**src/rtl/biquad_seq_pkg.sv**
```systemverilog
// biquad_seq_pkg: select and state encodings shared by the biquad sequencer and its datapath mux
package biquad_seq_pkg;
  localparam logic [2:0] SEL_S_CERO = 3'b000;
  localparam logic [2:0] SEL_S_A1   = 3'b001;
  localparam logic [2:0] SEL_S_A2   = 3'b010;
  localparam logic [2:0] SEL_S_B0   = 3'b011;
  localparam logic [2:0] SEL_S_B1   = 3'b100;
  localparam logic [2:0] SEL_S_B2   = 3'b101;
  localparam logic [1:0] SEL_C_CERO = 2'b00;
  localparam logic [1:0] SEL_C_FK1  = 2'b01;
  localparam logic [1:0] SEL_C_FK2  = 2'b10;
  localparam logic [1:0] SEL_C_FK   = 2'b11;
  localparam logic [2:0] SEL_Z_CERO  = 3'b000;
  localparam logic [2:0] SEL_Z_UK    = 3'b001;
  localparam logic [2:0] SEL_Z_YK    = 3'b010;
  localparam logic [2:0] SEL_Z_ACUM1 = 3'b011;
  localparam logic [2:0] SEL_Z_ACUM2 = 3'b100;
  localparam logic [2:0] SEL_Z_ACUM3 = 3'b101;
  localparam logic [2:0] ST_IDLE = 3'd0;
  localparam logic [2:0] ST_M1   = 3'd1;
  localparam logic [2:0] ST_M2   = 3'd2;
  localparam logic [2:0] ST_M3   = 3'd3;
  localparam logic [2:0] ST_M4   = 3'd4;
  localparam logic [2:0] ST_M5   = 3'd5;
  localparam logic [2:0] ST_UPD  = 3'd6;
  // ld bit order: {acum1, acum2, acum3, fk, yk}
  typedef struct packed {
    logic [2:0] s;
    logic [1:0] c;
    logic [2:0] z;
    logic [4:0] ld;
  } step_t;
endpackage

```
**src/rtl/biquad_seq_rom.sv**
```systemverilog
// biquad_seq_rom: combinational MAC step -> {controlS, controlC, controlZ, load vector} table
module biquad_seq_rom
  import biquad_seq_pkg::*;
(
  input  logic [2:0] step,
  output step_t      row
);
  // one fixed row per MAC step; idle, update and unused encodings select cero with no load
  always_comb begin
    case (step)
      ST_M1:   row = '{SEL_S_A2, SEL_C_FK2, SEL_Z_UK,    5'b10000};
      ST_M2:   row = '{SEL_S_A1, SEL_C_FK1, SEL_Z_ACUM1, 5'b00010};
      ST_M3:   row = '{SEL_S_B2, SEL_C_FK2, SEL_Z_CERO,  5'b01000};
      ST_M4:   row = '{SEL_S_B1, SEL_C_FK1, SEL_Z_ACUM2, 5'b00100};
      ST_M5:   row = '{SEL_S_B0, SEL_C_FK,  SEL_Z_ACUM3, 5'b00001};
      default: row = '{SEL_S_CERO, SEL_C_CERO, SEL_Z_CERO, 5'b00000};
    endcase
  end
endmodule

```
**src/rtl/biquad_seq.sv**
```systemverilog
// biquad_seq: biquad IIR MAC sequencer; optional overrun monitor under IIR_OVERRUN_EN
module biquad_seq
  import biquad_seq_pkg::*;
#(
  parameter int MUL_LAT = 0
) (
  input  logic       clk,
  input  logic       rst_n,
  input  logic       start,
  output logic [2:0] controlS,
  output logic [1:0] controlC,
  output logic [2:0] controlZ,
  output logic       ld_acum1,
  output logic       ld_acum2,
  output logic       ld_acum3,
  output logic       ld_fk,
  output logic       ld_yk,
  output logic       shift_dly,
  output logic       busy,
  output logic       done
`ifdef IIR_OVERRUN_EN
  ,
  output logic       overrun,
  output logic [7:0] overrun_cnt
`endif
);
  localparam int WW = MUL_LAT > 0 ? $clog2(MUL_LAT + 1) : 1;
  localparam logic [WW-1:0] LAST = WW'(MUL_LAT);
  logic [2:0] state_q, state_d;
  logic [WW-1:0] wait_q, wait_d;
  logic last, in_mac, in_upd;
  step_t row;
  assign last   = wait_q == LAST;
  assign in_mac = state_q inside {[ST_M1:ST_M5]};
  assign in_upd = state_q == ST_UPD;
  // step through M1..M5 holding each for MUL_LAT+1 cycles; start only counts in IDLE/UPD
  always_comb begin
    state_d = in_mac ? (last ? state_q + 3'd1 : state_q)
                     : ((state_q == ST_IDLE || in_upd) && start ? ST_M1 : ST_IDLE);
    wait_d  = in_mac && !last ? wait_q + 1'b1 : '0;
  end
  // state and wait counter
  always_ff @(posedge clk or negedge rst_n) begin
    if (!rst_n) begin
      state_q <= ST_IDLE;
      wait_q  <= '0;
    end else begin
      state_q <= state_d;
      wait_q  <= wait_d;
    end
  end
  biquad_seq_rom u_rom (
    .step(state_q),
    .row (row)
  );
  assign controlS = row.s;
  assign controlC = row.c;
  assign controlZ = row.z;
  assign {ld_acum1, ld_acum2, ld_acum3, ld_fk, ld_yk} = row.ld & {5{last}};
  assign shift_dly = in_upd;
  assign done      = in_upd;
  assign busy      = in_mac || in_upd;
`ifdef IIR_OVERRUN_EN
  logic overrun_q, overrun_d, hit;
  logic [7:0] overrun_cnt_q, overrun_cnt_d;
  assign hit = start && in_mac;
  // sticky flag and saturating count of samples dropped mid-schedule
  always_comb begin
    overrun_d     = overrun_q | hit;
    overrun_cnt_d = overrun_cnt_q + 8'(hit && overrun_cnt_q != 8'hff);
  end
  // overrun state, cleared only by reset
  always_ff @(posedge clk or negedge rst_n) begin
    if (!rst_n) begin
      overrun_q     <= 1'b0;
      overrun_cnt_q <= '0;
    end else begin
      overrun_q     <= overrun_d;
      overrun_cnt_q <= overrun_cnt_d;
    end
  end
  assign overrun     = overrun_q;
  assign overrun_cnt = overrun_cnt_q;
`endif
endmodule

```
**config.mk**
```make
export PLATFORM = asap7
export DESIGN_NAME = biquad_seq
export DESIGN_NICKNAME = d
export VERILOG_FILES = /design/src/rtl/biquad_seq_pkg.sv /design/src/rtl/biquad_seq_rom.sv /design/src/rtl/biquad_seq.sv
export SDC_FILE = /design/constraint.sdc
export NUM_CORES = 1
export LEC_CHECK = 0
export BUFFER_PORTS_ARGS = -buffer_cell BUFx3_ASAP7_75t_R
export CORE_AREA = 1 1 5.1 5.3
export CORNER = BC
export CTS_BUF_LIST = BUFx2_ASAP7_75t_R BUFx4_ASAP7_75t_R BUFx8_ASAP7_75t_R
export DETAILED_ROUTE_END_ITERATION = 16
export DIE_AREA = 0 0 6.1 6.3
export PLACE_DENSITY = 0.63
export SKIP_CTS_REPAIR_TIMING = 1
export SYNTH_ARGS = -nofsm -noshare
export SYNTH_HDL_FRONTEND = slang
export SYNTH_SLANG_ARGS = --single-unit
```
**constraint.sdc**
```tcl
# times in ps, capacitances in fF
create_clock -name clk -period 238 [get_ports clk]
set_input_delay 23.8 -clock clk [delete_from_list [all_inputs] [get_ports clk]]
set_output_delay 23.8 -clock clk [all_outputs]
set_load 0.5 [all_outputs]
```
Yosys cells after proc, flatten, opt, wreduce, memory -nomap -nowiden
Index checks and enable logic that the tools add are counted.
{"block": "word_totals", "reg_bits": 4, "input_bits": 3, "word_cells": 26}
{"block": "classes", "addsub": 2, "magnitude_cmp": 2, "eq_ne": 7, "muxes": 5, "bitwise_logic": 2, "n_reduce_logical": 6}
{"cell": "$pmux W13 S5", "count": 1}
{"cell": "$eq A3 B3 Y1 const B", "count": 3}
{"cell": "$eq A3 B2 Y1 const B", "count": 2}
{"cell": "$mux W3", "count": 2}
{"cell": "$and A5 B5 Y5", "count": 1}
{"cell": "$add A3 B1 Y3 const B", "count": 1}
{"cell": "$eq A3 B1 Y1 const B", "count": 1}
{"cell": "$ge A3 B1 Y1 const B", "count": 1}
{"cell": "$le A3 B3 Y1 const B", "count": 1}
{"cell": "$logic_and A1 B1 Y1", "count": 3}
{"cell": "$logic_not A3 Y1", "count": 1}
{"cell": "$logic_or A1 B1 Y1", "count": 2}
{"cell": "$mux W1", "count": 2}
{"cell": "$ne A2 B2 Y1 const B", "count": 1}
{"cell": "$add A1 B1 Y1 const B", "count": 1}
{"cell": "$not A1 Y1", "count": 1}

Logic depth before layout (Yosys ltp)
Gate-level depths: netlist (run 1).
{"block": "depth", "depth_word": 5, "ltp_mapped": 5, "depth_no_buf": 3}

Modules after synthesis
A second synthesis (run 1) with hierarchy kept.
{"block": "hier_totals", "cells_unflattened": 41, "hier_area_um2": 4.928}
{"module": "biquad_seq", "instances": 1, "cells_each": 23, "area_each_um2": 2.858, "seq_area_each_um2": 1.137}
{"module": "biquad_seq_rom", "instances": 1, "cells_each": 18, "area_each_um2": 2.070, "seq_area_each_um2": 0.000}

Worst setup path before layout (run 1)
No wires, ideal clock.
{"block": "synth_timing", "path_type": "register -> output", "from": "register state_q[1]", "to": "output controlZ[0]", "t_arrival_ps": 112.2, "setup_slack_ps": 102.0, "path_stages_with_launch": 6, "path_buffers": 2, "path_cell_list": "DFFASRHQNx1 -> BUFx6f -> INVx5 -> AND3x4 -> OR2x6 -> BUFx2"}
{"block": "synth_via", "elab_chain_cells": 2, "elab_cells_between_ends": 6}
{"item": "from (decl)", "line_no": "biquad_seq.sv:29", "rtl": "logic [2:0] state_q, state_d;"}
{"item": "from (signal assigned)", "line_no": "biquad_seq.sv:48", "rtl": "state_q <= state_d;"}
{"item": "$eq A3 B3 Y1 (tied with other cells)", "line_no": "biquad_seq_rom.sv:10", "rtl": "case (step)"}
{"item": "$pmux W13 S5 *", "line_no": "biquad_seq_rom.sv:10"}
{"item": "to (decl)", "line_no": "biquad_seq.sv:12", "rtl": "output logic [2:0] controlZ,"}
Mark *: on every way between the ends. The rest lies on a longest branch, timed or not.

Worst setup path after layout (run 1)
{"block": "layout_timing", "from": "register state_q[2]", "to": "output controlZ[0]"}
Same word-level chain as after synthesis.

==> out/summary.txt, run 1 <==
Final hold vios: 0
Post-DP HPWL: 71.20 µm
Die Height: 6.300 µm
Total grt overflow: 0
Slowest CP cell: DFFASRHQNx1
Ys Warns: 1
DR WL/cell: 1.036 µm
Die X: 6.100 µm
TritonCTS Buffers: 3
CTS root buf: BUFx2
CP max stage delay: 70 ps
Crit path max fanout: 9
1st-iter DRT viols: 5
Setup TNS: 0 ps
Period utilization: 80.32%
TritonCTS clock tree: built
Fillers: 89
Setup Viol. Count Final: 0
Peak Freq: 5.231 GHz
Final Power: 331.2 µW
Port buffer count: 18
Final ANT Viol Nets: 0
Most common cell after layout, fill and taps aside: BUFx3
Sink Count: 3
Vias in the first global route: 342
Pin slew with the least headroom to its limit: 76.45 ps
Slack of the critical path: 46.84 ps
RSZ-0062 raised after global routing: no
Largest reg by FF count: state_q
First-pass DRT Iterations: 2
Cell Rows: 15
CP endpoint kind: output port
Overall Global Routing Usage: 3.233%
Cells after synthesis: 34
Most frequent cells in the layout: BUFx3 (18), OR2x6 (6), BUFx2 (5)
Clk slew on worst S/H paths: 7 ps
RR Startpoint: state_q[0]
Largest registers: state_q (3)
Skew final: 0.7145 ps
Clock period minus worst slack: 191.2 ps
Synthesized flop and latch total: 3
R2r worst-path depth: 3
Area Growth Syn to Fin: 44.68%
Final wirelength: 87 µm
Cell Chain, Critical Path: AND3x4 > OR2x6 > BUFx3
Final RePlAce weighted congestion: 0.4926
Slew Limit Fails: 0
Layout net count: 58
DIE AREA: 38.43 µm²
I/O pins: 19
Worst reg-to-reg setup slack: 99 ps
Vias per cell: 3.988
LEAKAGE: 0.005361 µW
Starting density of the core: 31.64%
Design Area, Final: 7.509 µm²
Htree depth: 1
Max rail drop VDD: 6.612 mV
Synthesized area: 5.190 µm²
Critical Path RT: 214 ps
Placed Area: 7.144 µm²
Post-Syn Area per Cell: 0.1526 µm²
Hold Path Class: in -> async
Max-slew headroom: 76.11%
Register area share after synthesis: 21.91%
Core Region: 16.40 µm²
Startpoint Class: flip-flop
Largest net degree at the start of global routing: 10
Pwr per Cell Area: 44,110 mW/mm²
Netlist cell types: 15
Worst skew pair latency: 25 ps
WP data arrival: 167 ps
Global-route wire length before repair: 142 µm
CTS Buffer Depth: 2
Vias: 335
Max FFs per register: 3
CP Class: reg -> out
Worst-case hold slack: 1.390 ps
Share of layout cells above drive strength 1: 77.78%
FF-to-FF End: state_q[2]
Max-cap viol count: 0
Status: complete, no violations
Ant diodes: 0
# DRC: 0
Post-placement setup slack: 75.10 ps
-- critical path: cells and delay by family (launching register included) --
family / cells / cell delay [ps]
and+or+nand+nor: 2 / 58
buffers and inverters: 1 / 12
DFF: 1 / 70
-- area by class of cell --
type                       count  area [µm²]  share of cell area (%)
clock buffer                   4      0.2916                   3.883
inverter                       3      0.3062                   4.078
multi-input combinational     22       3.120                   41.55
sequential                     3       1.137                   15.15
tap                           30      0.8748                   11.65
tie                            3      0.1312                   1.748
timing repair buffer          19       1.648                   21.94
-- per-stage QoR --
| stage | instances | utilization (%) |
|---|---|---|
| 2_1_floorplan | 36 | - |
| 3_3_place_gp | 79 | 43.56 |
| 3_5_place_dp | 79 | 43.56 |
| 4_1_cts | 83 | 45.33 |
| 5_1_grt | 84 | 45.78 |
| 6_report | 84 | 45.78 |
-- cell families (layout without fill, tap and decap cells) --
| logic type | Yosys count | count (layout) | share of synthesized area (%) |
|---|---|---|---|
| simple gates | 20 | 20 | 53.93 |
| compound gates | 2 | 2 | 6.180 |
| flops | 3 | 3 | 21.91 |
| other cells | 1 | 3 | 0.8427 |
| buf+inv | 8 | 26 | 17.13 |
-- where the power goes --
group,internal [µW],switching [µW],total [µW]
combinational,169,62.1,231
clock,21.9,10.4,32.3
sequential,32.2,35.6,67.8
total,223,108,331
-- per-layer routing --
| metal | GRT usage, % | routed length [µm] |
|---|---|---|
| M7 | 0 | 0 |
| M6 | 0 | 0 |
| M4 | 3.211 | 16 |
| M5 | 3.373 | 8 |
| M3 | 4.801 | 36 |
| M2 | 5.128 | 26 |
-- synth_stat cells --
library cell | n | area [µm²]
AND2x2 | 3 | 0.2624
AND2x4 | 1 | 0.1458
AND3x1 | 2 | 0.1750
AND3x4 | 4 | 0.8165
BUFx2 | 2 | 0.1458
BUFx6f | 3 | 0.4374
DFFASRHQNx1 | 3 | 1.137
INVx5 | 3 | 0.3062
NAND2x1 | 1 | 0.08748
NOR2x1 | 2 | 0.1750
OA21x2 | 1 | 0.1021
OA31x2 | 1 | 0.2187
OR2x6 | 6 | 1.050
OR3x1 | 1 | 0.08748
TIEHIx1 | 1 | 0.04374
-- worst max path at each step --
stage | start | end | slack [ps] | depth (start not counted)
global route | state_q[2] | controlZ[0] | 42 | 3
CTS | state_q[2] | controlZ[0] | 47 | 3
global placement | state_q[2] | controlC[0] | 76 | 3
finish | state_q[2] | controlZ[0] | 47 | 3
floorplan | state_q[1] | controlZ[0] | 102 | 5
detailed placement | state_q[2] | controlZ[0] | 75 | 3
No activity file was read; power rests on OpenSTA's default activity.
==> run 2, diff against run 1 <==
ABC_AREA = 1   (was default)
PLACE_DENSITY = 0.6   (was 0.63)
clock period = 173 ps   (was 238 ps; I/O delays follow)
==> out/summary.txt, run 2 <==
Area Growth Syn to Fin: 73.33%
Die X: 6.100 µm
Clk slew on worst S/H paths: 7 ps
Setup Viol. Count Final: 0
Most frequent cells in the layout: BUFx3 (22), BUFx2 (6), OAI21x1 (5)
Share of layout cells above drive strength 1: 57.81%
Xor/xnor cell area share of the yosys netlist: 0%
Total grt overflow: 0
Final Non-Filler Cells: 94
Clock period minus worst slack: 158.7 ps
Die Height: 6.300 µm
Largest delay contributor family on the critical path: flip-flops
Register area share after synthesis: 26.00%
Design Area, Final: 7.582 µm²
Synthesized area: 4.374 µm²
Final RePlAce weighted congestion: 0.4589
Slowest CP cell: DFFASRHQNx1
Yosys top cell area share: 26.00%
Pin slew with the least headroom to its limit: 36.77 ps
Starting density of the core: 26.67%
Vias: 386
FF-to-FF End: state_q[2]
Post-synthesis simple-gate area fraction: 36.33%
WP data arrival: 141 ps
Max rail drop VDD: 10.78 mV
Commonest cells post-synth: OAI21x1 (5), INVx1 (4), NAND2x2 (4), NOR2x1 (4)
Top cells by area, synth: DFFASRHQNx1 (26%), NAND2x2 (13%), OAI21x1 (13%)
Vias in the first global route: 340
M2 WL: 31 µm
Slew Limit Fails: 0
Sink Count: 3
CTS Buffer Depth: 2
DR WL/cell: 0.9574 µm
Startpoint Class: flip-flop
Dpl cells: 84
Max-cap viol count: 0
Status: complete, no violations
Fillers: 94
Main flop type after synthesis: DFFASRHQNx1
Htree depth: 1
Count leader, synth: OAI21x1
Layout net count: 68
Pwr per Cell Area: 56,640 mW/mm²
CP startpoint: state_q[0]
Crit path capture: ld_acum2
Critical path depth: 4
Synthesized flop and latch total: 3
I/O pins: 19
Crit path max fanout: 10
Netlist cell types: 17
Cells after synthesis: 36
R2r worst-path depth: 3
Global-route wire length before repair: 143 µm
TritonCTS clock tree: built
Largest reg by FF count: state_q
Core Region: 16.40 µm²
Critical Path RT: 156 ps
Post-Syn Area per Cell: 0.1215 µm²
Compound-gate portion of the synthesized area: 20.67%
Overall Global Routing Usage: 2.963%
Final ANT Viol Nets: 0
LEAKAGE: 0.004193 µW
Max FFs per register: 3
Max-slew headroom: 88.51%
Largest registers: state_q (3)
CP bufs+invs: 3
Cell Rows: 15
M4 wire len: 15 µm
Final core occ: 46.22%
Largest net degree at the start of global routing: 11
Placed Area: 6.736 µm²
CTS root buf: BUFx2
Final hold vios: 0
1st-iter DRT viols: 0
TritonCTS Buffers: 3
RSZ-0062 raised after global routing: no
Worst skew pair latency: 25 ps
Skew final: 0.6931 ps
CP Class: reg -> out
Peak Freq: 6.300 GHz
CP endpoint kind: output port
Setup TNS: 0 ps
Final wirelength: 90 µm
CP max stage delay: 51 ps
Worst reg-to-reg setup slack: 58 ps
RR Startpoint: state_q[0]
First-pass DRT Iterations: 1
Port buffer count: 18
Post-DP HPWL: 79.20 µm
Ys Warns: 1
Most common cell after layout, fill and taps aside: BUFx3
Post-synthesis adder-cell area fraction: 0%
Post-synth ARST share: 100.0%
# DRC: 0
DIE AREA: 38.43 µm²
Top sig layer: M5
Cell Chain, Critical Path: INVx4 > NAND3x1 > INVx1 > BUFx3
Period utilization: 91.75%
Area leader, netlist: DFFASRHQNx1
Routed wl M3: 41 µm
Vias per cell: 4.106
Main combinational cell family by area after synthesis: simple AND/OR/NAND/NOR gates
Hold Path Class: in -> reg
Ant diodes: 0
-- run 2: changes by cell type after synthesis, sizes merged, moves of 3 or more --
cell / before / now
NAND2: 1 / 7
OR2: 6 / 0
AND3: 6 / 1
OAI21: 0 / 5
AND2: 4 / 0
INV: 3 / 7
NOR2: 2 / 5
-- run 2: how the worst min path moves through the flow --
stage                     startpoint          to  slack, ps  cells after the start
final                          start  state_q[0]          4                      3
after global routing           start  state_q[0]          4                      3
after CTS                      rst_n  state_q[2]        -17                      1
after detailed placement       rst_n  state_q[2]         10                      1
after global placement         rst_n  state_q[1]         10                      1
after floorplan                rst_n  state_q[0]        0.4                      0
-- run 2: cell families after synthesis --
kind of cell / count (synthesis)
AOI/OAI and AO/OA: 8
DFF: 3
buffers and inverters: 10
other: 1
and+or+nand+nor: 14
-- run 2: where the power goes --
group	leakage [µW]	internal, µW	total [µW]	switching [µW]
sequential	0.000342	44.1	54.3	10.2
clock	0.000174	30.1	43.7	13.6
combinational	0.00368	162	331	169
total	0.00419	237	429	193
-- run 2: final cells by class --
| type | instances | area [µm²] | share of cell area, % |
|---|---|---|---|
| multi-input combinational | 22 | 2.493 | 32.88 |
| timing repair buffer | 25 | 2.216 | 29.23 |
| sequential | 3 | 1.137 | 15.00 |
| tap | 30 | 0.8748 | 11.54 |
| inverter | 7 | 0.4374 | 5.769 |
| clock buffer | 4 | 0.2916 | 3.846 |
| tie | 3 | 0.1312 | 1.731 |
-- run 2: through the flow --
| step | worst slack, ps | hold slack [ps] | power, µW |
|---|---|---|---|
| 2_1_floorplan | 34.26 | 0.3965 | 250.4 |
| 6_report | 14.28 | 4.317 | 429.4 |
| 3_5_place_dp | 25.68 | 10.43 | 359.1 |
| 3_3_place_gp | 26.64 | 10.41 | 358.0 |
| 4_1_cts | -1.827 | -16.55 | 403.3 |
| 5_1_grt | 7.766 | 3.857 | 447.8 |
-- run 2: worst reg2reg max path, stage by stage (launching register included) --
cell and delay (ps):
DFFASRHQNx1 52, INVx4 21, NAND3x1 16, NAND2x1 11
-- run 2: routing by layer --
layer / up-vias / global-route usage [%]
M2: 191 / 5.949
M5: 0 / 1.632
M3: 26 / 4.963
M7: - / 0
M6: 0 / 0
M4: 10 / 2.294
M1: 159 / -
